This design was run with modified .lib files in place of the original ASAP7 PDK's. Gate delays, capacitances and power were changed (see the excerpt below), so these are not the results of the original ASAP7. The PDK's .lef, .gds and wire RC files are unchanged.

**config.mk**
```make
export PLATFORM = asap7
export DESIGN_NAME = alu_seq_flat
export DESIGN_NICKNAME = d
export VERILOG_FILES = /design/src/rtl/alu_pkg.sv /design/src/rtl/alu_seq_if.sv /design/src/rtl/alu_mul_iter.sv /design/src/rtl/alu_seq.sv /design/src/flat_wrapper.sv
export SDC_FILE = /design/constraint.sdc
export NUM_CORES = 1
export LEC_CHECK = 0
export BC_NLDM_LIB_FILES = /design/modified/asap7sc7p5t_AO_RVT_FF_nldm_211120.lib /design/modified/asap7sc7p5t_INVBUF_RVT_FF_nldm_220122.lib /design/modified/asap7sc7p5t_OA_RVT_FF_nldm_211120.lib /design/modified/asap7sc7p5t_SIMPLE_RVT_FF_nldm_211120.lib /design/modified/asap7sc7p5t_SEQ_RVT_FF_nldm_220123.lib
export BUFFER_PORTS_ARGS = -buffer_cell BUFx4_ASAP7_75t_R
export CAP_MARGIN = 20
export CELL_PAD_IN_SITES_DETAIL_PLACEMENT = 1
export CELL_PAD_IN_SITES_GLOBAL_PLACEMENT = 1
export CORE_ASPECT_RATIO = 2
export CORE_MARGIN = 2
export CORE_UTILIZATION = 44
export CORNER = BC
export DETAILED_ROUTE_END_ITERATION = 10
export HOLD_SLACK_MARGIN = 6.0
export PLACE_DENSITY_LB_ADDON = 0.1
export SETUP_SLACK_MARGIN = 5.0
export SLEW_MARGIN = 20
export SYNTH_ARGS = -nofsm -noshare
export SYNTH_HDL_FRONTEND = slang
export SYNTH_HIERARCHICAL = 1
export SYNTH_MINIMUM_KEEP_SIZE = 0
export SYNTH_SLANG_ARGS = --single-unit
```
**constraint.sdc**
```tcl
# times in ps, capacitances in fF
create_clock -name clk_i -period 450 [get_ports clk_i]
set_input_delay 45 -clock clk_i [delete_from_list [all_inputs] [get_ports clk_i]]
set_output_delay 45 -clock clk_i [all_outputs]
set_load 1 [all_outputs]
```
**src/rtl/alu_pkg.sv**
```systemverilog
// Shared definitions for the registered ALU.
//   - 3-bit op-code encodings, OP_ADD through OP_MUL
//   - FSM state encoding for the iterative multiply
//   - bit positions of the packed {V,N,C,Z} flag vector
package alu_pkg;

  localparam logic [2:0] OP_ADD = 3'b000;
  localparam logic [2:0] OP_SUB = 3'b001;
  localparam logic [2:0] OP_LDA = 3'b010;
  localparam logic [2:0] OP_AND = 3'b011;
  localparam logic [2:0] OP_OR  = 3'b100;
  localparam logic [2:0] OP_XOR = 3'b101;
  localparam logic [2:0] OP_SHL = 3'b110;
  localparam logic [2:0] OP_MUL = 3'b111;

  typedef enum logic {
    ST_IDLE = 1'b0,
    ST_MUL  = 1'b1
  } state_t;

  localparam int FLAG_Z = 0;
  localparam int FLAG_C = 1;
  localparam int FLAG_N = 2;
  localparam int FLAG_V = 3;

endpackage

```
**src/rtl/alu_seq_if.sv**
```systemverilog
// Request/result bundle between the control unit and alu_seq.
//   master (control unit): drives start_i, x_i, y_i, op_i;
//                          observes busy_o, done_o, r_o and the flags
//   slave  (alu_seq)     : the reverse
// Signal names keep the ALU-side direction suffixes so they match the
// block's documented pin list.
interface alu_seq_if #(
  parameter int WIDTH = 8
);
  logic             start_i;
  logic [WIDTH-1:0] x_i;
  logic [WIDTH-1:0] y_i;
  logic [2:0]       op_i;
  logic             busy_o;
  logic             done_o;
  logic [WIDTH-1:0] r_o;
  logic             fz_o;
  logic             fc_o;
  logic             fn_o;
  logic             fv_o;

  modport master (
    output start_i, x_i, y_i, op_i,
    input  busy_o, done_o, r_o, fz_o, fc_o, fn_o, fv_o
  );

  modport slave (
    input  start_i, x_i, y_i, op_i,
    output busy_o, done_o, r_o, fz_o, fc_o, fn_o, fv_o
  );
endinterface

```
**src/rtl/alu_mul_iter.sv**
```systemverilog
// Shift-add unsigned multiplier datapath, one partial product per step.
// The whole module only exists when ALU_MUL_EN is defined.
//   clk, rst   : clock and synchronous active-high reset (counter only)
//   load       : capture a/b, clear accumulator and counter
//   step       : perform one shift-add iteration
//   a, b       : multiplicand / multiplier (WIDTH bits)
//   prod_next  : accumulator value including the current iteration
//   last       : current iteration is the final one (counter == WIDTH-1)
`ifdef ALU_MUL_EN
module alu_mul_iter #(
  parameter int WIDTH = 8
) (
  input  logic               clk,
  input  logic               rst,
  input  logic               load,
  input  logic               step,
  input  logic [WIDTH-1:0]   a,
  input  logic [WIDTH-1:0]   b,
  output logic [2*WIDTH-1:0] prod_next,
  output logic               last
);
  localparam int CNT_W = $clog2(WIDTH);

  logic [2*WIDTH-1:0] acc;
  logic [2*WIDTH-1:0] mcand;
  logic [WIDTH-1:0]   mplier;
  logic [CNT_W-1:0]   cnt;

  // Presenting the accumulator with this step's partial product folded in
  // lets the parent commit the result on the last iteration edge itself.
  assign prod_next = acc + (mplier[0] ? mcand : '0);
  assign last      = (cnt == CNT_W'(WIDTH - 1));

  always_ff @(posedge clk) begin
    if (rst) begin
      cnt <= '0;
    end else if (load) begin
      cnt <= '0;
    end else if (step) begin
      cnt <= last ? '0 : cnt + 1'b1;
    end
  end

  always_ff @(posedge clk) begin
    if (load) begin
      acc    <= '0;
      mcand  <= {{WIDTH{1'b0}}, a};
      mplier <= b;
    end else if (step) begin
      acc    <= prod_next;
      mcand  <= mcand << 1;
      mplier <= mplier >> 1;
    end
  end
endmodule
`endif

```
**src/rtl/alu_seq.sv**
```systemverilog
// Registered ALU with start/done handshake and Z/C/N/V flags.
//   clk_i : clock, all state on rising edge
//   rst_i : synchronous active-high reset
//   bus   : alu_seq_if slave (start_i, x_i, y_i, op_i in;
//           busy_o, done_o, r_o, fz_o, fc_o, fn_o, fv_o out)
// Single-cycle ops complete one edge after start_i. With ALU_MUL_EN
// defined, op 111 runs a WIDTH-cycle shift-add multiply (busy_o high);
// without it op 111 is a reserved no-op that still pulses done_o.
module alu_seq
  import alu_pkg::*;
#(
  parameter int WIDTH = 8
) (
  input  logic     clk_i,
  input  logic     rst_i,
  alu_seq_if.slave bus
);

  logic [WIDTH:0]   sum_p0;
  logic [WIDTH:0]   diff_p0;
  logic [WIDTH-1:0] res_p0;
  logic             c_p0;
  logic             v_p0;
  logic             wr_p0;

  logic [WIDTH-1:0] r_p1;
  logic [3:0]       flags_p1;
  logic             done_p1;

  function automatic logic add_ovf(input logic signed [WIDTH-1:0] a,
                                   input logic signed [WIDTH-1:0] b,
                                   input logic signed [WIDTH-1:0] r);
    return (a[WIDTH-1] == b[WIDTH-1]) && (r[WIDTH-1] != a[WIDTH-1]);
  endfunction

  function automatic logic sub_ovf(input logic signed [WIDTH-1:0] a,
                                   input logic signed [WIDTH-1:0] b,
                                   input logic signed [WIDTH-1:0] r);
    return (a[WIDTH-1] != b[WIDTH-1]) && (r[WIDTH-1] != a[WIDTH-1]);
  endfunction

  function automatic logic [3:0] pack_flags(input logic [WIDTH-1:0] r,
                                            input logic c,
                                            input logic v);
    logic [3:0] f;
    f         = '0;
    f[FLAG_Z] = (r == '0);
    f[FLAG_C] = c;
    f[FLAG_N] = r[WIDTH-1];
    f[FLAG_V] = v;
    return f;
  endfunction

  // Stage p0: combinational single-cycle result from the live request
  always_comb begin
    sum_p0  = {1'b0, bus.x_i} + {1'b0, bus.y_i};
    diff_p0 = {1'b0, bus.x_i} - {1'b0, bus.y_i};
    res_p0  = '0;
    c_p0    = 1'b0;
    v_p0    = 1'b0;
    wr_p0   = 1'b1;
    case (bus.op_i)
      OP_ADD: begin
        res_p0 = sum_p0[WIDTH-1:0];
        c_p0   = sum_p0[WIDTH];
        v_p0   = add_ovf(bus.x_i, bus.y_i, sum_p0[WIDTH-1:0]);
      end
      OP_SUB: begin
        // Top bit of the widened difference is the borrow out.
        res_p0 = diff_p0[WIDTH-1:0];
        c_p0   = diff_p0[WIDTH];
        v_p0   = sub_ovf(bus.x_i, bus.y_i, diff_p0[WIDTH-1:0]);
      end
      OP_LDA: res_p0 = bus.y_i;
      OP_AND: res_p0 = bus.x_i & bus.y_i;
      OP_OR:  res_p0 = bus.x_i | bus.y_i;
      OP_XOR: res_p0 = bus.x_i ^ bus.y_i;
      OP_SHL: begin
        res_p0 = {bus.x_i[WIDTH-2:0], 1'b0};
        c_p0   = bus.x_i[WIDTH-1];
      end
      // Multiply result comes from the iterative path, or op is reserved
      // and leaves r_o/flags untouched.
      OP_MUL: wr_p0 = 1'b0;
    endcase
  end

`ifdef ALU_MUL_EN
  state_t             state;
  logic               busy_p1;
  logic               mul_load;
  logic               mul_step;
  logic               mul_last;
  logic [2*WIDTH-1:0] mul_prod;

  assign mul_load = (state == ST_IDLE) && bus.start_i && (bus.op_i == OP_MUL);
  assign mul_step = (state == ST_MUL);

  alu_mul_iter #(
    .WIDTH(WIDTH)
  ) u_mul (
    .clk       (clk_i),
    .rst       (rst_i),
    .load      (mul_load),
    .step      (mul_step),
    .a         (bus.x_i),
    .b         (bus.y_i),
    .prod_next (mul_prod),
    .last      (mul_last)
  );

  // Stage p1: registered result, flags and handshake
  always_ff @(posedge clk_i) begin
    if (rst_i) begin
      state    <= ST_IDLE;
      busy_p1  <= 1'b0;
      done_p1  <= 1'b0;
      r_p1     <= '0;
      flags_p1 <= '0;
    end else begin
      done_p1 <= 1'b0;
      case (state)
        ST_IDLE: begin
          if (bus.start_i) begin
            if (bus.op_i == OP_MUL) begin
              state   <= ST_MUL;
              busy_p1 <= 1'b1;
            end else begin
              done_p1 <= 1'b1;
              if (wr_p0) begin
                r_p1     <= res_p0;
                flags_p1 <= pack_flags(res_p0, c_p0, v_p0);
              end
            end
          end
        end
        ST_MUL: begin
          // start_i is deliberately not looked at while multiplying.
          if (mul_last) begin
            r_p1     <= mul_prod[WIDTH-1:0];
            flags_p1 <= pack_flags(mul_prod[WIDTH-1:0],
                                   |mul_prod[2*WIDTH-1:WIDTH], 1'b0);
            busy_p1  <= 1'b0;
            done_p1  <= 1'b1;
            state    <= ST_IDLE;
          end
        end
        default: state <= ST_IDLE;
      endcase
    end
  end

  assign bus.busy_o = busy_p1;
`else
  // Stage p1: registered result, flags and handshake
  always_ff @(posedge clk_i) begin
    if (rst_i) begin
      done_p1  <= 1'b0;
      r_p1     <= '0;
      flags_p1 <= '0;
    end else begin
      done_p1 <= bus.start_i;
      if (bus.start_i && wr_p0) begin
        r_p1     <= res_p0;
        flags_p1 <= pack_flags(res_p0, c_p0, v_p0);
      end
    end
  end

  assign bus.busy_o = 1'b0;
`endif

  assign bus.done_o = done_p1;
  assign bus.r_o    = r_p1;
  assign bus.fz_o   = flags_p1[FLAG_Z];
  assign bus.fc_o   = flags_p1[FLAG_C];
  assign bus.fn_o   = flags_p1[FLAG_N];
  assign bus.fv_o   = flags_p1[FLAG_V];

endmodule
```
**src/flat_wrapper.sv**
```systemverilog
// flat-port wrapper written by rule: the top's interface ports become plain ports
module alu_seq_flat import alu_pkg::*;
#(
  parameter int WIDTH = 8
)
  (clk_i, rst_i, bus_start_i, bus_x_i, bus_y_i, bus_op_i, bus_busy_o, bus_done_o, bus_r_o, bus_fz_o, bus_fc_o, bus_fn_o, bus_fv_o);
  alu_seq_if #(.WIDTH(WIDTH)) bus_i ();
  input  logic clk_i;
  input  logic rst_i;
  input wire logic [$bits(bus_i.start_i)-1:0] bus_start_i;
  input wire logic [$bits(bus_i.x_i)-1:0] bus_x_i;
  input wire logic [$bits(bus_i.y_i)-1:0] bus_y_i;
  input wire logic [$bits(bus_i.op_i)-1:0] bus_op_i;
  output wire logic [$bits(bus_i.busy_o)-1:0] bus_busy_o;
  output wire logic [$bits(bus_i.done_o)-1:0] bus_done_o;
  output wire logic [$bits(bus_i.r_o)-1:0] bus_r_o;
  output wire logic [$bits(bus_i.fz_o)-1:0] bus_fz_o;
  output wire logic [$bits(bus_i.fc_o)-1:0] bus_fc_o;
  output wire logic [$bits(bus_i.fn_o)-1:0] bus_fn_o;
  output wire logic [$bits(bus_i.fv_o)-1:0] bus_fv_o;
  assign bus_i.start_i = bus_start_i;
  assign bus_i.x_i = bus_x_i;
  assign bus_i.y_i = bus_y_i;
  assign bus_i.op_i = bus_op_i;
  assign bus_busy_o = bus_i.busy_o;
  assign bus_done_o = bus_i.done_o;
  assign bus_r_o = bus_i.r_o;
  assign bus_fz_o = bus_i.fz_o;
  assign bus_fc_o = bus_i.fc_o;
  assign bus_fn_o = bus_i.fn_o;
  assign bus_fv_o = bus_i.fv_o;
  alu_seq #(.WIDTH(WIDTH)) u_core (.clk_i(clk_i), .rst_i(rst_i), .bus(bus_i));
endmodule
```
**asap7_excerpts/config.mk**
```make
# Some lines of asap7/config.mk
# A value set with ?= is a default, which the design's own settings replace.
export DONT_USE_CELLS          = *x1p*_ASAP7* *xp*_ASAP7*
export DONT_USE_CELLS          += SDF* ICG*
export PLACE_DENSITY ?= 0.60
export MIN_ROUTING_LAYER       ?= M2
export MIN_CLK_ROUTING_LAYER   ?= M4
export MAX_ROUTING_LAYER       ?= M7
```
**asap7_excerpts/tech.lef**
```lef
# Some lines of asap7/lef/asap7_tech_1x_201209.lef
LAYER M2
  TYPE ROUTING ;
  DIRECTION HORIZONTAL ;
  WIDTH 0.018 ;
  PITCH 0.045 0.036 ;
END M2
LAYER M3
  TYPE ROUTING ;
  DIRECTION VERTICAL ;
  PITCH 0.036 ;
  WIDTH 0.018 ;
END M3
LAYER M4
  TYPE ROUTING ;
  DIRECTION HORIZONTAL ;
  PITCH 0.048 ;
  WIDTH 0.024 ;
END M4
LAYER M5
  TYPE ROUTING ;
  DIRECTION VERTICAL ;
  PITCH 0.048 ;
  WIDTH 0.024 ;
END M5
LAYER M6
  TYPE ROUTING ;
  DIRECTION HORIZONTAL ;
  PITCH 0.064 ;
  WIDTH 0.032 ;
END M6
LAYER M7
  TYPE ROUTING ;
  DIRECTION VERTICAL ;
  PITCH 0.064 ;
  WIDTH 0.032 ;
  TYPE ROUTING ;
  DIRECTION VERTICAL ;
END M7
# Some lines of asap7/lef/asap7sc7p5t_28_R_1x_220121a.lef
SITE asap7sc7p5t
  CLASS CORE ;
  SIZE 0.054 BY 0.270 ;
END asap7sc7p5t
```
**asap7_excerpts/setRC.tcl**
```tcl
# Some lines of asap7/setRC.tcl
# kohm/um and fF/um, for estimates until the routed wires are extracted.
set_layer_rc -layer M2 -resistance 4.62311E-02 -capacitance 1.84542E-01
set_layer_rc -layer M3 -resistance 3.63251E-02 -capacitance 1.53955E-01
set_layer_rc -layer M4 -resistance 2.03083E-02 -capacitance 1.89434E-01
set_layer_rc -layer M5 -resistance 1.93005E-02 -capacitance 1.71593E-01
set_layer_rc -layer M6 -resistance 1.18619E-02 -capacitance 1.76146E-01
set_layer_rc -layer M7 -resistance 1.25311E-02 -capacitance 1.47030E-01
set_wire_rc -signal -resistance 3.23151E-02 -capacitance 1.73323E-01
set_wire_rc -clock -resistance 5.13971E-02 -capacitance 1.44549E-01
```
**asap7_excerpts/modified/cells.lib**
```liberty
/* modified .lib (not the original values) */
/* Excerpt of the modified library that the flow read. It holds, for a selection of cell families,
   the type with the most instances after synthesis of the first run. Some cells of the worst setup
   path after layout of the first run are included. Some of that path's arcs have their delay table,
   with only the index points near the path's slews and loads. Of an arc's conditions, only those
   that set its delay on the path are kept. The other tables are samples, cut to their first index
   points. All files have the units and conditions of the first. Other cells, attributes and tables
   are omitted. */
/* /design/modified/asap7sc7p5t_AO_RVT_FF_nldm_211120.lib (modified) */
library (asap7sc7p5t_AO_RVT_FF_nldm_211120) {
  delay_model : table_lookup;
  capacitive_load_unit (1,ff);
  leakage_power_unit : "1pW";
  time_unit : "1ps";
  voltage_unit : "1V";
  nom_voltage : 0.77;
  lu_table_template (delay_template_7x7_x1) {
    variable_1 : input_net_transition;
    variable_2 : total_output_net_capacitance;
  }
  power_lut_template (power_template_7x7_x1) {
    variable_1 : input_transition_time;
    variable_2 : total_output_net_capacitance;
  }
  cell (AO21x1_ASAP7_75t_R) {
    area : 0.08748;
    leakage_power () {
      value : 97.598;
    }
    pin (Y) {
      direction : output;
      function : "(A1 * A2) + (B)";
      internal_power () {
        related_pin : "B";
        when : "(!A1 * !A2)";
        rise_power (power_template_7x7_x1) {
          index_1 ("5, 10, 20");
          index_2 ("0.72, 1.44, 2.88");
          values ( \
            "0.109615, 0.114772, 0.119244", \
            "0.104352, 0.108596, 0.113224", \
            "0.10127, 0.105117, 0.110005" \
          );
        }
      }
    }
    pin (A1) {
      direction : input;
      capacitance : 0.706809;
    }
    pin (A2) {
      direction : input;
      capacitance : 0.722957;
    }
    pin (B) {
      direction : input;
      capacitance : 0.723288;
    }
  }
  cell (AO33x2_ASAP7_75t_R) {
    area : 0.1458;
    pin (Y) {
      direction : output;
      function : "(A1 * A2 * A3) + (B1 * B2 * B3)";
      timing () {
        related_pin : "B3";
        timing_sense : positive_unate;
        timing_type : combinational;
        when : "(A1 * A2 * !A3 * B1 * B2)";
        cell_fall (delay_template_7x7_x1) {
          index_1 ("10, 20, 40");
          index_2 ("1.44, 2.88, 5.76");
          values ( \
            "40.4739, 44.4284, 50.6679", \
            "44.2772, 48.2304, 54.4801", \
            "52.7482, 56.6943, 62.9256" \
          );
        }
      }
    }
    pin (A1) {
      direction : input;
      capacitance : 0.622271;
    }
    pin (A2) {
      direction : input;
      capacitance : 0.548876;
    }
    pin (A3) {
      direction : input;
      capacitance : 0.586971;
    }
    pin (B1) {
      direction : input;
      capacitance : 0.660472;
    }
    pin (B2) {
      direction : input;
      capacitance : 0.594045;
    }
    pin (B3) {
      direction : input;
      capacitance : 0.61842;
    }
  }
}
/* /design/modified/asap7sc7p5t_INVBUF_RVT_FF_nldm_220122.lib (modified) */
library (asap7sc7p5t_INVBUF_RVT_FF_nldm_211120) {
  lu_table_template (delay_template_7x7_x1) {
    variable_1 : input_net_transition;
    variable_2 : total_output_net_capacitance;
  }
  cell (BUFx2_ASAP7_75t_R) {
    area : 0.0729;
    leakage_power () {
      value : 108.723;
    }
    pin (Y) {
      direction : output;
      function : "A";
    }
    pin (A) {
      direction : input;
      capacitance : 0.652057;
    }
  }
  cell (BUFx4_ASAP7_75t_R) {
    area : 0.10206;
    pin (Y) {
      direction : output;
      function : "A";
      timing () {
        related_pin : "A";
        timing_sense : positive_unate;
        timing_type : combinational;
        cell_fall (delay_template_7x7_x1) {
          index_1 ("5, 10");
          index_2 ("5.76, 11.52");
          values ( \
            "19.5763, 23.4517", \
            "20.9892, 24.8786" \
          );
        }
      }
    }
    pin (A) {
      direction : input;
      capacitance : 0.657622;
    }
  }
  cell (INVx1_ASAP7_75t_R) {
    area : 0.04374;
    leakage_power () {
      value : 38.161;
    }
    pin (Y) {
      direction : output;
      function : "!A";
      timing () {
        related_pin : "A";
        timing_sense : negative_unate;
        timing_type : combinational;
        cell_rise (delay_template_7x7_x1) {
          index_1 ("10, 20");
          index_2 ("1.44, 2.88, 5.76");
          values ( \
            "11.0532, 15.8611, 25.4366", \
            "14.5588, 20.2536, 29.8342" \
          );
        }
      }
    }
    pin (A) {
      direction : input;
      capacitance : 0.731576;
    }
  }
}
/* /design/modified/asap7sc7p5t_OA_RVT_FF_nldm_211120.lib (modified) */
library (asap7sc7p5t_OA_RVT_FF_nldm_211120) {
  lu_table_template (delay_template_7x7_x1) {
    variable_1 : input_net_transition;
    variable_2 : total_output_net_capacitance;
  }
  cell (OA211x2_ASAP7_75t_R) {
    area : 0.11664;
    leakage_power () {
      value : 148.325;
    }
    pin (Y) {
      direction : output;
      function : "(A1 * B * C) + (A2 * B * C)";
      timing () {
        related_pin : "A2";
        timing_sense : positive_unate;
        timing_type : combinational;
        cell_fall (delay_template_7x7_x1) {
          index_1 ("5, 10");
          index_2 ("1.44, 2.88");
          values ( \
            "35.1738, 39.5934", \
            "37.2209, 41.6229" \
          );
        }
      }
    }
    pin (A1) {
      direction : input;
      capacitance : 0.476226;
    }
    pin (A2) {
      direction : input;
      capacitance : 0.501969;
    }
    pin (B) {
      direction : input;
      capacitance : 0.384575;
    }
    pin (C) {
      direction : input;
      capacitance : 0.39359;
    }
  }
}
/* /design/modified/asap7sc7p5t_SIMPLE_RVT_FF_nldm_211120.lib (modified) */
library (asap7sc7p5t_SIMPLE_RVT_FF_nldm_250407) {
  lu_table_template (delay_template_7x7) {
    variable_1 : input_net_transition;
    variable_2 : total_output_net_capacitance;
  }
  power_lut_template (power_template_7x7) {
    variable_1 : input_transition_time;
    variable_2 : total_output_net_capacitance;
  }
  cell (AND2x2_ASAP7_75t_R) {
    area : 0.08748;
    cell_leakage_power : 84.0783;
    leakage_power () {
      value : 84.0783;
    }
    pin (Y) {
      direction : output;
      function : "(A * B)";
    }
    pin (A) {
      direction : input;
      capacitance : 0.469387;
    }
    pin (B) {
      direction : input;
      capacitance : 0.478919;
    }
  }
  cell (AND4x1_ASAP7_75t_R) {
    area : 0.10206;
    pin (Y) {
      direction : output;
      function : "(A * B * C * D)";
      timing () {
        related_pin : "A";
        timing_sense : positive_unate;
        timing_type : combinational;
        cell_fall (delay_template_7x7) {
          index_1 ("10, 20");
          index_2 ("0.72, 1.44, 2.88");
          values ( \
            "18.2633, 21.1759, 26.4953", \
            "22.0392, 25.0627, 30.462" \
          );
        }
      }
    }
    pin (A) {
      direction : input;
      capacitance : 0.5458;
    }
    pin (B) {
      direction : input;
      capacitance : 0.509503;
    }
    pin (C) {
      direction : input;
      capacitance : 0.508052;
    }
    pin (D) {
      direction : input;
      capacitance : 0.522946;
    }
  }
  cell (FAx1_ASAP7_75t_R) {
    area : 0.20412;
    pin (CON) {
      direction : output;
      function : "(!A * !B) + (!A * !CI) + (!B * !CI)";
    }
    pin (SN) {
      direction : output;
      function : "(A * B * !CI) + (A * !B * CI) + (!A * B * CI) + (!A * !B * !CI)";
      timing () {
        related_pin : "CI";
        timing_sense : positive_unate;
        timing_type : combinational;
        when : "(A * !B)";
        cell_rise (delay_template_7x7) {
          index_1 ("10, 20, 40");
          index_2 ("0.72, 1.44, 2.88");
          values ( \
            "27.4822, 36.6364, 54.6526", \
            "30.1865, 39.5447, 57.7144", \
            "34.3741, 44.6935, 63.639" \
          );
        }
      }
    }
    pin (A) {
      direction : input;
      capacitance : 2.12501;
    }
    pin (B) {
      direction : input;
      capacitance : 2.33166;
    }
    pin (CI) {
      direction : input;
      capacitance : 1.71734;
    }
  }
  cell (MAJx2_ASAP7_75t_R) {
    area : 0.13122;
    cell_leakage_power : 158.86;
    leakage_power () {
      value : 158.86;
    }
    pin (Y) {
      direction : output;
      function : "(A * B) + (A * C) + (B * C)";
    }
    pin (A) {
      direction : input;
      capacitance : 0.686493;
    }
    pin (B) {
      direction : input;
      capacitance : 1.30073;
    }
    pin (C) {
      direction : input;
      capacitance : 1.12014;
    }
  }
  cell (NAND2x1_ASAP7_75t_R) {
    area : 0.08748;
    cell_leakage_power : 74.4833;
    leakage_power () {
      value : 74.4833;
    }
    pin (Y) {
      direction : output;
      function : "(!A) + (!B)";
      timing () {
        related_pin : "A";
        timing_sense : negative_unate;
        timing_type : combinational;
        cell_rise (delay_template_7x7) {
          index_1 ("5, 10, 20");
          index_2 ("1.44, 2.88");
          values ( \
            "7.90333, 11.0559", \
            "9.24064, 12.4147", \
            "11.8996, 15.1988" \
          );
        }
      }
    }
    pin (A) {
      direction : input;
      capacitance : 1.1653;
    }
    pin (B) {
      direction : input;
      capacitance : 1.16699;
    }
  }
  cell (NOR2x1_ASAP7_75t_R) {
    area : 0.08748;
    cell_leakage_power : 70.6443;
    leakage_power () {
      value : 70.6443;
    }
    pin (Y) {
      direction : output;
      function : "(!A * !B)";
      timing () {
        related_pin : "A";
        timing_sense : negative_unate;
        timing_type : combinational;
        cell_rise (delay_template_7x7) {
          index_1 ("5, 10, 20");
          index_2 ("0.72, 1.44");
          values ( \
            "7.61952, 9.74092", \
            "8.98815, 11.1773", \
            "10.7514, 13.3614" \
          );
        }
      }
    }
    pin (A) {
      direction : input;
      capacitance : 1.19838;
    }
    pin (B) {
      direction : input;
      capacitance : 1.21461;
    }
  }
  cell (OR3x1_ASAP7_75t_R) {
    area : 0.08748;
    cell_leakage_power : 118.675;
    leakage_power () {
      value : 118.675;
    }
    pin (Y) {
      direction : output;
      function : "(A) + (B) + (C)";
      timing () {
        related_pin : "A";
        timing_sense : positive_unate;
        timing_type : combinational;
        cell_rise (delay_template_7x7) {
          index_1 ("5, 10, 20");
          index_2 ("0.72, 1.44, 2.88");
          values ( \
            "11.9826, 14.4793, 19.159", \
            "13.6706, 16.1705, 20.8591", \
            "15.9763, 18.5122, 23.265" \
          );
        }
      }
    }
    pin (A) {
      direction : input;
      capacitance : 0.490271;
    }
    pin (B) {
      direction : input;
      capacitance : 0.45989;
    }
    pin (C) {
      direction : input;
      capacitance : 0.484701;
    }
  }
  cell (TIELOx1_ASAP7_75t_R) {
    area : 0.04374;
    cell_leakage_power : 2.96496;
    leakage_power () {
      value : 2.96496;
    }
    pin (L) {
      direction : output;
      function : "0";
    }
  }
  cell (XNOR2x2_ASAP7_75t_R) {
    area : 0.16038;
    cell_leakage_power : 280.944;
    leakage_power () {
      value : 280.944;
    }
    pin (Y) {
      direction : output;
      function : "(A * B) + (!A * !B)";
      timing () {
        related_pin : "A";
        timing_sense : non_unate;
        timing_type : combinational;
        cell_rise (delay_template_7x7) {
          index_1 ("5, 10");
          index_2 ("1.44, 2.88");
          values ( \
            "18.6618, 20.7024", \
            "19.7016, 21.7472" \
          );
        }
      }
      internal_power () {
        related_pin : "B";
        rise_power (power_template_7x7) {
          index_1 ("5, 10, 20");
          index_2 ("1.44, 2.88, 5.76");
          values ( \
            "1.3197, 1.34052, 1.3582", \
            "1.30709, 1.32667, 1.34543", \
            "1.29945, 1.31942, 1.33835" \
          );
        }
      }
    }
    pin (A) {
      direction : input;
      capacitance : 0.887437;
    }
    pin (B) {
      direction : input;
      capacitance : 0.831759;
    }
  }
}
/* /design/modified/asap7sc7p5t_SEQ_RVT_FF_nldm_220123.lib (modified) */
library (asap7sc7p5t_SEQ_RVT_FF_nldm_220123) {
  lu_table_template (delay_template_7x7) {
    variable_1 : input_net_transition;
    variable_2 : total_output_net_capacitance;
  }
  power_lut_template (passive_power_template_7x1) {
    variable_1 : input_transition_time;
  }
  cell (DFFHQNx1_ASAP7_75t_R) {
    area : 0.2916;
    leakage_power () {
      value : 213.991;
    }
    pin (QN) {
      direction : output;
      function : "IQN";
      timing () {
        related_pin : "CLK";
        timing_sense : non_unate;
        timing_type : rising_edge;
        cell_rise (delay_template_7x7) {
          index_1 ("5, 10, 20");
          index_2 ("0.72, 1.44, 2.88");
          values ( \
            "38.143, 41.9074, 48.0622", \
            "39.9204, 43.6398, 49.8016", \
            "42.8176, 46.5842, 52.7379" \
          );
        }
      }
    }
    pin (CLK) {
      direction : input;
      capacitance : 0.438488;
      internal_power () {
        when : "(!D * !QN)";
        fall_power (passive_power_template_7x1) {
          index_1 ("5, 10, 20");
          values ( \
            "0.766435, 0.760248, 0.754742" \
          );
        }
      }
    }
    pin (D) {
      direction : input;
      capacitance : 0.521934;
    }
    ff (IQN,IQNN) {
      clocked_on : "CLK";
      next_state : "!D";
    }
  }
}
```
(results with the modified .lib)
== Word-level counts from Yosys, hierarchy flattened ==
Cells that the tools add are included.
W data, S select, Z words.

* $add $sub $neg: 2
* Bitwise operators: 3
* Equal/unequal tests: 11
* Mux-type cells: 4
* Reductions and logical operators: 5

{| class="wikitable"
|+ Operators by type and width
! operator !! count
|-
| $pmux W8 S7 || 1
|-
| $eq A3 B3 Y1 const B || 4
|-
| $add A8 B8 Y9 || 1
|-
| $sub A8 B8 Y9 || 1
|-
| $and A8 B8 Y8 || 1
|-
| $logic_not A8 Y1 || 1
|-
| $or A8 B8 Y8 || 1
|-
| $xor A8 B8 Y8 || 1
|-
| $eq A3 B2 Y1 const B || 2
|-
| $eq A3 B1 Y1 const B || 1
|-
| $logic_and A1 B1 Y1 || 3
|-
| $logic_not A3 Y1 || 1
|-
| $ne A1 B1 Y1 || 3
|-
| $pmux W1 S3 || 1
|-
| $pmux W1 S2 || 1
|-
| $eq A1 B1 Y1 || 1
|-
| $mux W1 || 1
|}

* Word-level logic and storage cells: 28
* Register bits: 13
* Bits of input ports: 22
* Output and inout port bits: 14

== Depth between registers and ports, before layout ==
Gate-level depths: netlist of the first run.

* Word-level depth: 4
* Depth in mapped cells: 13
* Depth with buffers taken out: 12

== Least setup slack after synthesis of the first run ==
No wires, ideal clock.

* Kind: input-to-reg
* Start: input port bus_x_i[2]
* End: register u_core.flags_p1[0]
* Setup slack: 45.2 ps
* Setup time: 12.7 ps
* Required time: 437.3 ps
* Stages: 13
* Buffers on the path: 1
* Arrival time: 392.0 ps
* Cells stage by stage: BUFx3 -> INVx1 -> AOI22x1 -> AO221x2 -> AO222x2 -> NAND2x1 -> FAx1 -> NAND2x1 -> OA211x2 -> AO21x1 -> OA211x2 -> AND4x1 -> AO33x2

* Longest elaborated chain between the ends: 3
* Elaborated cells on any way between the ends: 7
* Those cells by class: 2 x add/sub; 1 x mux; 3 x bitwise; 1 x reduce/logical

{| class="wikitable"
|+ Ends and longest elaborated chain
! element !! RTL line !! text
|-
| from (decl) || flat_wrapper.sv:11 || <nowiki>input wire logic [$bits(bus_i.x_i)-1:0] bus_x_i;</nowiki>
|-
| $sub A8 B8 Y9 (tied with other cells) || alu_seq.sv:57 || <nowiki>diff_p0 = {1'b0, bus.x_i} - {1'b0, bus.y_i};</nowiki>
|-
| $pmux W8 S7 (*) || alu_seq.sv:62 || <nowiki>case (bus.op_i)</nowiki>
|-
| $logic_not A8 Y1 (*) || alu_seq.sv:47 || <nowiki>f[FLAG_Z] = (r == '0);</nowiki>
|-
| to (signal assigned) || alu_seq.sv:165 || <nowiki>flags_p1 <= pack_flags(res_p0, c_p0, v_p0);</nowiki>
|-
| to (decl) || alu_seq.sv:27 || <nowiki>logic [3:0] flags_p1;</nowiki>
|}

Every way passes the cells marked *; elsewhere a longest branch is shown, timed or not.
A chain may end at the register's enable or synchronous reset.

== Worst setup path in the final report of the first run ==
Same ends and word-level chain as after synthesis.

== Cells and area after synthesis of the first run, for the excerpt's cell types ==
{| class="wikitable"
|+ Instances and area
! cell !! count !! area of all instances (um2)
|-
| INVx1 || 36 || 1.575
|-
| AO21x1 || 24 || 2.100
|-
| NAND2x1 || 19 || 1.662
|-
| OA211x2 || 16 || 1.866
|-
| AND2x2 || 16 || 1.400
|-
| XNOR2x2 || 13 || 2.085
|-
| DFFHQNx1 || 12 || 3.499
|-
| BUFx2 || 11 || 0.802
|-
| MAJx2 || 7 || 0.919
|-
| AND4x1 || 7 || 0.714
|-
| OR3x1 || 6 || 0.525
|-
| FAx1 || 4 || 0.816
|-
| NOR2x1 || 3 || 0.262
|-
| AO33x2 || 1 || 0.146
|-
| BUFx4 || 1 || 0.102
|-
| TIELOx1 || 1 || 0.044
|-
| other types (24) || 70 || 8.894
|-
| all cells || 247 || 27.410
|}

== Slew, load and delay along the final worst setup path of the first run ==
Loads are pin plus wire capacitance. Wire resistance can move a delay away from a plain table lookup.

* Kind: input-to-reg
* Input arrival: 45.0 ps

{| class="wikitable"
|+ Arcs
! cell !! arc !! edge in and out !! wire delay to the input (ps) !! input slew (ps) !! output load (fF) !! arc delay (ps)
|-
| BUFx4 || A to Y || fall to fall || 0.1 || 0.2 || 10.68 || 20.8
|-
| INVx1 || A to Y || fall to rise || 1.4 || 19.3 || 3.66 || 22.4
|-
| AOI22x1 || A2 to Y || rise to fall || 0.4 || 32.7 || 2.85 || 22.9
|-
| AO221x2 || B2 to Y || fall to fall || 0.2 || 32.8 || 2.30 || 43.6
|-
| AO222x2 || C1 to Y || fall to fall || 0.3 || 16.8 || 1.87 || 41.6
|-
| NAND2x1 || A to Y || fall to rise || 0.1 || 16.1 || 2.69 || 13.6
|-
| FAx1 || CI to SN || rise to rise || 0.2 || 18.1 || 1.31 || 37.2
|-
| NAND2x1 || B to Y || rise to fall || 0.1 || 37.6 || 0.72 || 7.1
|-
| OA211x2 || A2 to Y || fall to fall || 0.1 || 9.5 || 0.80 || 35.1
|-
| AO21x1 || B to Y || fall to fall || 0.1 || 15.4 || 0.42 || 21.2
|-
| OA211x2 || B to Y || fall to fall || 0.0 || 8.2 || 1.87 || 43.3
|-
| AND4x1 || A to Y || fall to fall || 0.1 || 19.4 || 0.69 || 21.7
|-
| AO33x2 || B3 to Y || fall to fall || 0.1 || 11.1 || 0.58 || 38.5
|}

* Arrival time: 417.1 ps
* Required time: 479.7 ps
* Setup slack: 62.6 ps

(results with the modified .lib)
==> metrics.txt, run 1 <==
crit start category=primary input; register area share after synthesis=between 10 and 15%; Die Span X=roughly 9.6 um; drt total wl=699 um; Max H-tree Level=1; share of layout cells above drive strength 1=40.3%; Syn. warnings=33; root buffer cell=BUFx4; largest net degree at the start of global routing=24; top post-synthesis cells by area=DFFHQNx1 13%, AO21x1 7.7%, XNOR2x2 7.6%; synth unique cells=40; DP Wirelength=slightly below 600 um; area grow syn2layout=15.3%; clk_skew=0 ps; pre-CTS WS=about 22 ps; total power divided by cell area=about 5300 mW/mm2; CTS buffer count=3; max_cap viols=0; Critical Path Sink Type=register; compound-cell area share of the yosys netlist=33.4%; number of vias per cell=between 6 and 7; Core Box Area=roughly 59 um2; Antenna Cells=0; Reg power frac=28.5%; Setup Fix Bufs, Post-CTS=0; Top FF cell, synth=DFFHQNx1; syn_area_per_cell=between 0.1 and 0.15 um2; Std-Cell Rows=40; Fin Hold WS=about 26 ps; Worst Path Required=approximately 480 ps; die area=~150 um2; gpl congestion=~0.53; post-layout util=between 50 and 60%; Post-Synthesis Cells=between 200 and 250; first-pass GRT wire length=around 1100 um; critical path class=in2reg; fin worst setup slack=between 60 and 70 ps; Synth area leader=DFFHQNx1; post-route ant nets=0; DP Area=31.3 um2; drt pass-1 iters=4; actual slew at the worst max-slew pin=roughly 84 ps; Worst Hold Class=in2reg; Comb power frac=between 50 and 60%; post-synthesis adder-cell area fraction=approximately 6.3%; Max Root-Sink Buffers=2; syn_nets=273; Async SR Flop Fraction=0%; Final Cycle Share=a little under nine tenths; wire per inst=2.04 um; clock network power share=about 17%; GRT Residual Overflow=0; Ports=36; Crit path arrival time=between 400 and 500 ps; Nets=roughly 290; run status=finished clean; Worst-path clk slew=10 ps; setup TNS=0 ps; Max FO, Critical Path=11; Peak Freq=between 2000 and 3000 MHz; vias in the first global route=between 2000 and 2500; Switch Pwr=just over 0.06 mW; Synth top area share=between 10% and 20%; Port Buf Inserts=34; Filler cells=between 400 and 500; Vias=2270; Die Ht=about 15 um; Final Slew Violations=0; clock sink count=12; Sw Ratio=a little over a third; main combinational cell family by area after synthesis=compound AO/OA/AOI/OAI gates; most common cell in the netlist=INVx1; initial DRC count=approximately 40; simple-gate share of the synthesized area=between 20% and 30%; leakage=roughly 25 nW; internal power=roughly 0.11 mW; RSZ-0062 raised after global routing=no; post-route cell area=roughly 32 um2; Initial Utilization=between 40 and 50%; CTS hold repair buffers=0; PostCTS Resize Cnt=0; Synth top cells by count=36 x INVx1, 24 x AO21x1, 19 x NAND2x1, 16 x AND2x2, 16 x OA211x2; Yosys reg bits=12; Synth Cell Area=~27 um2; final setup vio count=0; fin crit period=approximately 390 ps; CTS tree=built; Final Hold Fails=0; DR DRC count=0; total track usage=a little under 6%; XOR/XNOR Fraction of Synth Area=approximately 8.2%; clock latency on the worst-skew pair=roughly 32 ps; worst vdd ir=2.64 mV; slew margin rel.=between 70% and 80%
-- power groups by stage --
stage / sequential [mW] / clock [mW] / combinational [mW]
6_report: 0.0478 / 0.0289 / 0.0907
4_1_cts: 0.0478 / 0.0293 / 0.0910
5_1_grt: 0.0479 / 0.0306 / 0.0950
2_1_floorplan: 0.0487 / 0 / 0.0718
3_5_place_dp: 0.0488 / 0 / 0.0909
3_3_place_gp: 0.0488 / 0 / 0.0902
-- layer usage --
metal	vias up	wire, um	track usage [%]
M1	888	-	-
M2	1249	223	10.1
M3	104	404	14.2
M4	29	44	1.25
M5	0	27	1.97
M6	0	0	0
M7	-	0	0
-- worst paths after layout --
path                                         start            endpoint  slack [ps]  cells past startpoint
worst max-delay path                    bus_x_i[2]  u_core/flags_p1[0]          63                     13
worst min-delay path                         rst_i   u_core/bus.r_o[0]          26                      2
worst max register to register  u_core/flags_p1[3]  u_core/flags_p1[3]         269                      5
worst min register to register   u_core/bus.r_o[0]   u_core/bus.r_o[0]          50                      1
-- critical path: stages --
cell and delay, ps:
BUFx4 21, INVx1 22, AOI22x1 23, AO221x2 44
AO222x2 42, NAND2x1 14, FAx1 37, NAND2x1 7
OA211x2 35, AO21x1 21, OA211x2 43, AND4x1 22
AO33x2 39
-- per-stage QoR --
stage          instances  power, mW
4_1_cts              343      0.168
6_report             343      0.167
2_1_floorplan        247      0.121
5_1_grt              343      0.173
3_5_place_dp         340      0.140
3_3_place_gp         340      0.139
-- layout make-up --
type	count	area, um2	share of cell area, %
multi-input cells	174	20.2	63.9
well taps	80	2.33	7.38
tie cells	1	0.0437	0.138
repair buffers	34	3.47	11.0
flip-flops and latches	12	3.50	11.1
inverters	39	1.75	5.54
clock buffers	3	0.306	0.969
-- cells in the final DEF, fill, tap and decap left out --
cell / count
AO222x2: 1
AO21x1: 24
NAND2x1: 19
AO32x1: 3
NOR2x1: 3
OA211x2: 16
AND4x1: 7
AND2x4: 2
AOI211x1: 4
AO22x1: 4
INVx1: 36
AO221x1: 5
OR2x6: 1
OA21x2: 2
XOR2x2: 1
DFFHQNx1: 12
AOI21x1: 4
AO33x2: 1
MAJx2: 7
AO211x2: 1
AOI221x1: 4
AND2x2: 16
INVx2: 3
OR4x1: 3
NOR3x2: 1
TIELOx1: 1
AOI22x1: 2
FAx1: 4
XNOR2x2: 13
BUFx4: 37
OR3x1: 6
AND3x1: 13
OR2x2: 2
AO221x2: 2
AND5x1: 1
OAI21x1: 2
-- cell families after synthesis --
kind of cell               count (synthesis)
AOI/OAI and AO/OA                         75
xor gates and xnor gates                  14
adders and majority gates                 11
buffers and inverters                     60
DFF                                       12
other                                      1
and+or+nand+nor                           74
-- state kept, by name, indices dropped and copies added (netlist names) --
register	count
u_core/bus.done_o	1
u_core/bus.r_o	7
u_core/flags_p1	4
(Power assumes the default switching activity.)
==> run 2, diff against run 1 <==
CORE_MARGIN = 1   (was 2)
SYNTH_HIERARCHICAL = unset   (was 1)
SYNTH_MINIMUM_KEEP_SIZE = unset   (was 0)
(results with the modified .lib)
==> run 2 against run 1 <==
- wire length shrank 6.2%
- fmax grew 12%
- total power grew 3.3%
- synthesized cell count shrank 2.4%
- first-iteration DRC count grew 29%
- count of clock-buffer cells in the layout grew 1
- cell count shrank 0.87%
- critical endpoint is now u_core.flags_p1[0]
- largest power group unchanged
==> metrics.txt, run 2 <==
number of vias per cell=6.61 (-0.18%); clock latency on the worst-skew pair=33 ps (about the same); leakage=25.2 nW (+0.32%); Antenna Cells=0 (unchanged); Synth top cells by count=27 x INVx1, 18 x NAND2x1, 15 x OA21x2, 14 x AND2x2; compound-cell area share of the yosys netlist=34.5% (+1.1 points); Top FF cell, synth=DFFHQNx1; Initial Utilization=45.6% (-0.46 points); post-synthesis adder-cell area fraction=7.65% (+1.3 points); Max FO, Critical Path=6 (-5); critical path class=in2reg; Peak Freq=2880 MHz (+12%); reg-to-reg endpoint=u_core.flags_p1[1]; Worst R2R Path Depth=3 (-2); Post-Synthesis Cells=241 (-2.4%); Setup Fix Bufs, Post-CTS=0 (unchanged); actual slew at the worst max-slew pin=80.9 ps (-3.54 ps); DR DRC count=0 (unchanged); CP bufs+invs=3 (+1); Final Slew Violations=0 (unchanged); most frequent cells in the layout=37 x BUFx4, 27 x INVx1, 18 x NAND2x1; share of layout cells above drive strength 1=46.2% (+5.8 points); CTS tree=built; vias in the first global route=2217 (-0.36%); Async SR Flop Fraction=0% (unchanged); run status=finished clean; CTS buffer count=3 (unchanged); Synth top area share=13.0% (+0.26 points); hold depth=2 (unchanged); register area share after synthesis=13.0% (+0.26 points); gpl congestion=0.532 (+0.91%); first-pass GRT wire length=1050 um (-3.7%); fin crit period=347 ps (-40.5 ps); final setup vio count=0 (unchanged); main combinational cell family by area after synthesis=compound AO/OA/AOI/OAI gates; drt pass-1 iters=4 (unchanged); PostCTS Resize Cnt=0 (unchanged); R2R Path Start=u_core.flags_p1[1]; total track usage=8.33% (+2.5 points); reg2reg setup slack=339 ps (+70 ps); drt total wl=656 um (-6.2%); cells along the critical path=BUFx4, AND2x2, FAx1, INVx1, FAx1, INVx1, MAJx2, MAJx2, AO222x2, AO221x1, AOI211x1, AND3x1, AO33x2; clk_skew=0 ps (unchanged); DP Wirelength=545 um (-6.3%); Synth area leader=DFFHQNx1; synth unique cells=43 (+7.5%); Syn. warnings=1 (-97%); Fin Hold WS=36.1 ps (+10.3 ps); die area=98.2 um2 (-32%); Slowest-stage cell, CP=AO222x2; Final Cycle Share=77.1% (-9.0 points); CP max stage delay=37 ps (-7 ps); Filler cells=461 (-2.5%); slew margin rel.=74.7% (+1.1 points); commonest non-fill, non-tap cell in the layout=BUFx4; Std-Cell Rows=40 (unchanged); top post-synthesis cells by area=DFFHQNx1 13%, NAND2x1 5.9%, OA21x2 5.7%; Port Buf Inserts=34 (unchanged); Yosys reg bits=12 (unchanged); Ports=36 (unchanged); largest net degree at the start of global routing=22 (-8.3%); Largest register FFs=7 (unchanged); Worst-path clk slew=10 ps (about the same); wire per inst=1.93 um (-5.3%); non-filler instance count after layout=340 (-0.87%); Max H-tree Level=1 (unchanged); Crit path arrival time=370 ps (-47 ps); Vias=2246 (-1.1%); Die Ht=13.1 um (-14%); most common cell in the netlist=INVx1; RSZ-0062 raised after global routing=no; XOR/XNOR Fraction of Synth Area=7.22% (-0.97 points); placed cells=336 (-1.2%); clock sink count=12 (unchanged); Hold Path Sink=u_core.bus.done_o; syn_area_per_cell=0.111 um2 (+0.47%); Top delay family on crit path=compound AO/OA/AOI/OAI gates; Core Box Area=58.9 um2 (-0.98%); crit start category=primary input; Critical Path Sink Type=register; max_cap viols=0 (unchanged); total power divided by cell area=5530 mW/mm2 (+4.4%); Worst Path Required=473 ps (-7 ps); Hold Crit Start=bus_start_i; Die Span X=7.53 um (-21%); setup TNS=0 ps (unchanged); initial DRC count=53 (+29%); Synth Cell Area=26.9 um2 (-2.0%); post-route ant nets=0 (unchanged); worst vdd ir=2.55 mV (-3.4%); area grow syn2layout=16.4%; syn_nets=266 (-2.6%); simple-gate share of the synthesized area=24.4% (-1.4 points); CTS hold repair buffers=0 (unchanged); Max Root-Sink Buffers=2 (unchanged); Worst Hold Class=in2reg; Nets=286 (-1.7%); Final Hold Fails=0 (unchanged); GRT Residual Overflow=0 (unchanged); root buffer cell=BUFx4
run 2: cell count changes after synthesis, sizes merged, moves of 5 or more:
| cell | previous run | this run |
|---|---|---|
| OA21 | 2 | 15 |
| NOR2 | 3 | 8 |
| INV | 39 | 34 |
| AND4 | 7 | 2 |
| OR3 | 6 | 12 |
| AO21 | 24 | 12 |
run 2: kinds of logic (layout without fill, tap and decap cells):
| family | count (synthesis) | in the layout |
|---|---|---|
| and+or+nand+nor | 71 | 71 |
| AOI/OAI and AO/OA | 78 | 78 |
| adders and majority gates | 14 | 14 |
| DFF | 12 | 12 |
| other | 1 | 1 |
| buffers and inverters | 53 | 72 |
| xor gates and xnor gates | 12 | 12 |
run 2: worst reg2reg max path: cells and delay by family (launching register included):
kind,cells,stage delay (ps)
AO/OA/AOI/OAI,2,53
buffers and inverters,1,12
flip-flops,1,39
run 2: how the worst max path moves through the flow:
stage                          start            endpoint  cells after the start
after global placement    bus_y_i[0]  u_core.flags_p1[0]                     13
after CTS                 bus_y_i[0]  u_core.flags_p1[0]                     13
after floorplan           bus_x_i[0]  u_core.flags_p1[0]                     12
after global routing      bus_y_i[0]  u_core.flags_p1[0]                     13
after detailed placement  bus_y_i[0]  u_core.flags_p1[0]                     13
final                     bus_y_i[0]  u_core.flags_p1[0]                     13
run 2: layout make-up:
| type | count | area, um2 | share of cell area (%) |
|---|---|---|---|
| multi-input combinational | 175 | 19.8 | 63.3 |
| sequential | 12 | 3.50 | 11.2 |
| timing repair buffer | 34 | 3.47 | 11.1 |
| tap | 80 | 2.33 | 7.46 |
| inverter | 34 | 1.71 | 5.45 |
| clock buffer | 4 | 0.423 | 1.35 |
| tie | 1 | 0.0437 | 0.140 |
run 2: stage by stage:
step                      power [mW]  worst slack (ps)  cell area [um2]  util [%]
after global placement         0.137              66.5             30.9      52.4
after detailed placement       0.138              62.7             30.9      52.4
final                          0.173               103             31.3      53.1
after global routing           0.178              93.5             31.3      53.1
after floorplan                0.118              95.5             26.9         -
after CTS                      0.173               102             31.3      53.1
run 2: power breakdown:
group / internal, mW / switching (mW) / total, mW
clock: 0.0237 / 0.0128 / 0.0365
combinational: 0.0420 / 0.0467 / 0.0888
sequential: 0.0464 / 0.00131 / 0.0477
total: 0.112 / 0.0608 / 0.173
run 2: metal layers:
metal	global-route usage, %	routed length, um	vias to the layer above
M2	14.3	199	1236
M4	1.49	40	25
M5	2.78	26	0
M7	0	0	-
M3	21.0	389	102
M6	0	0	0
M1	-	-	883
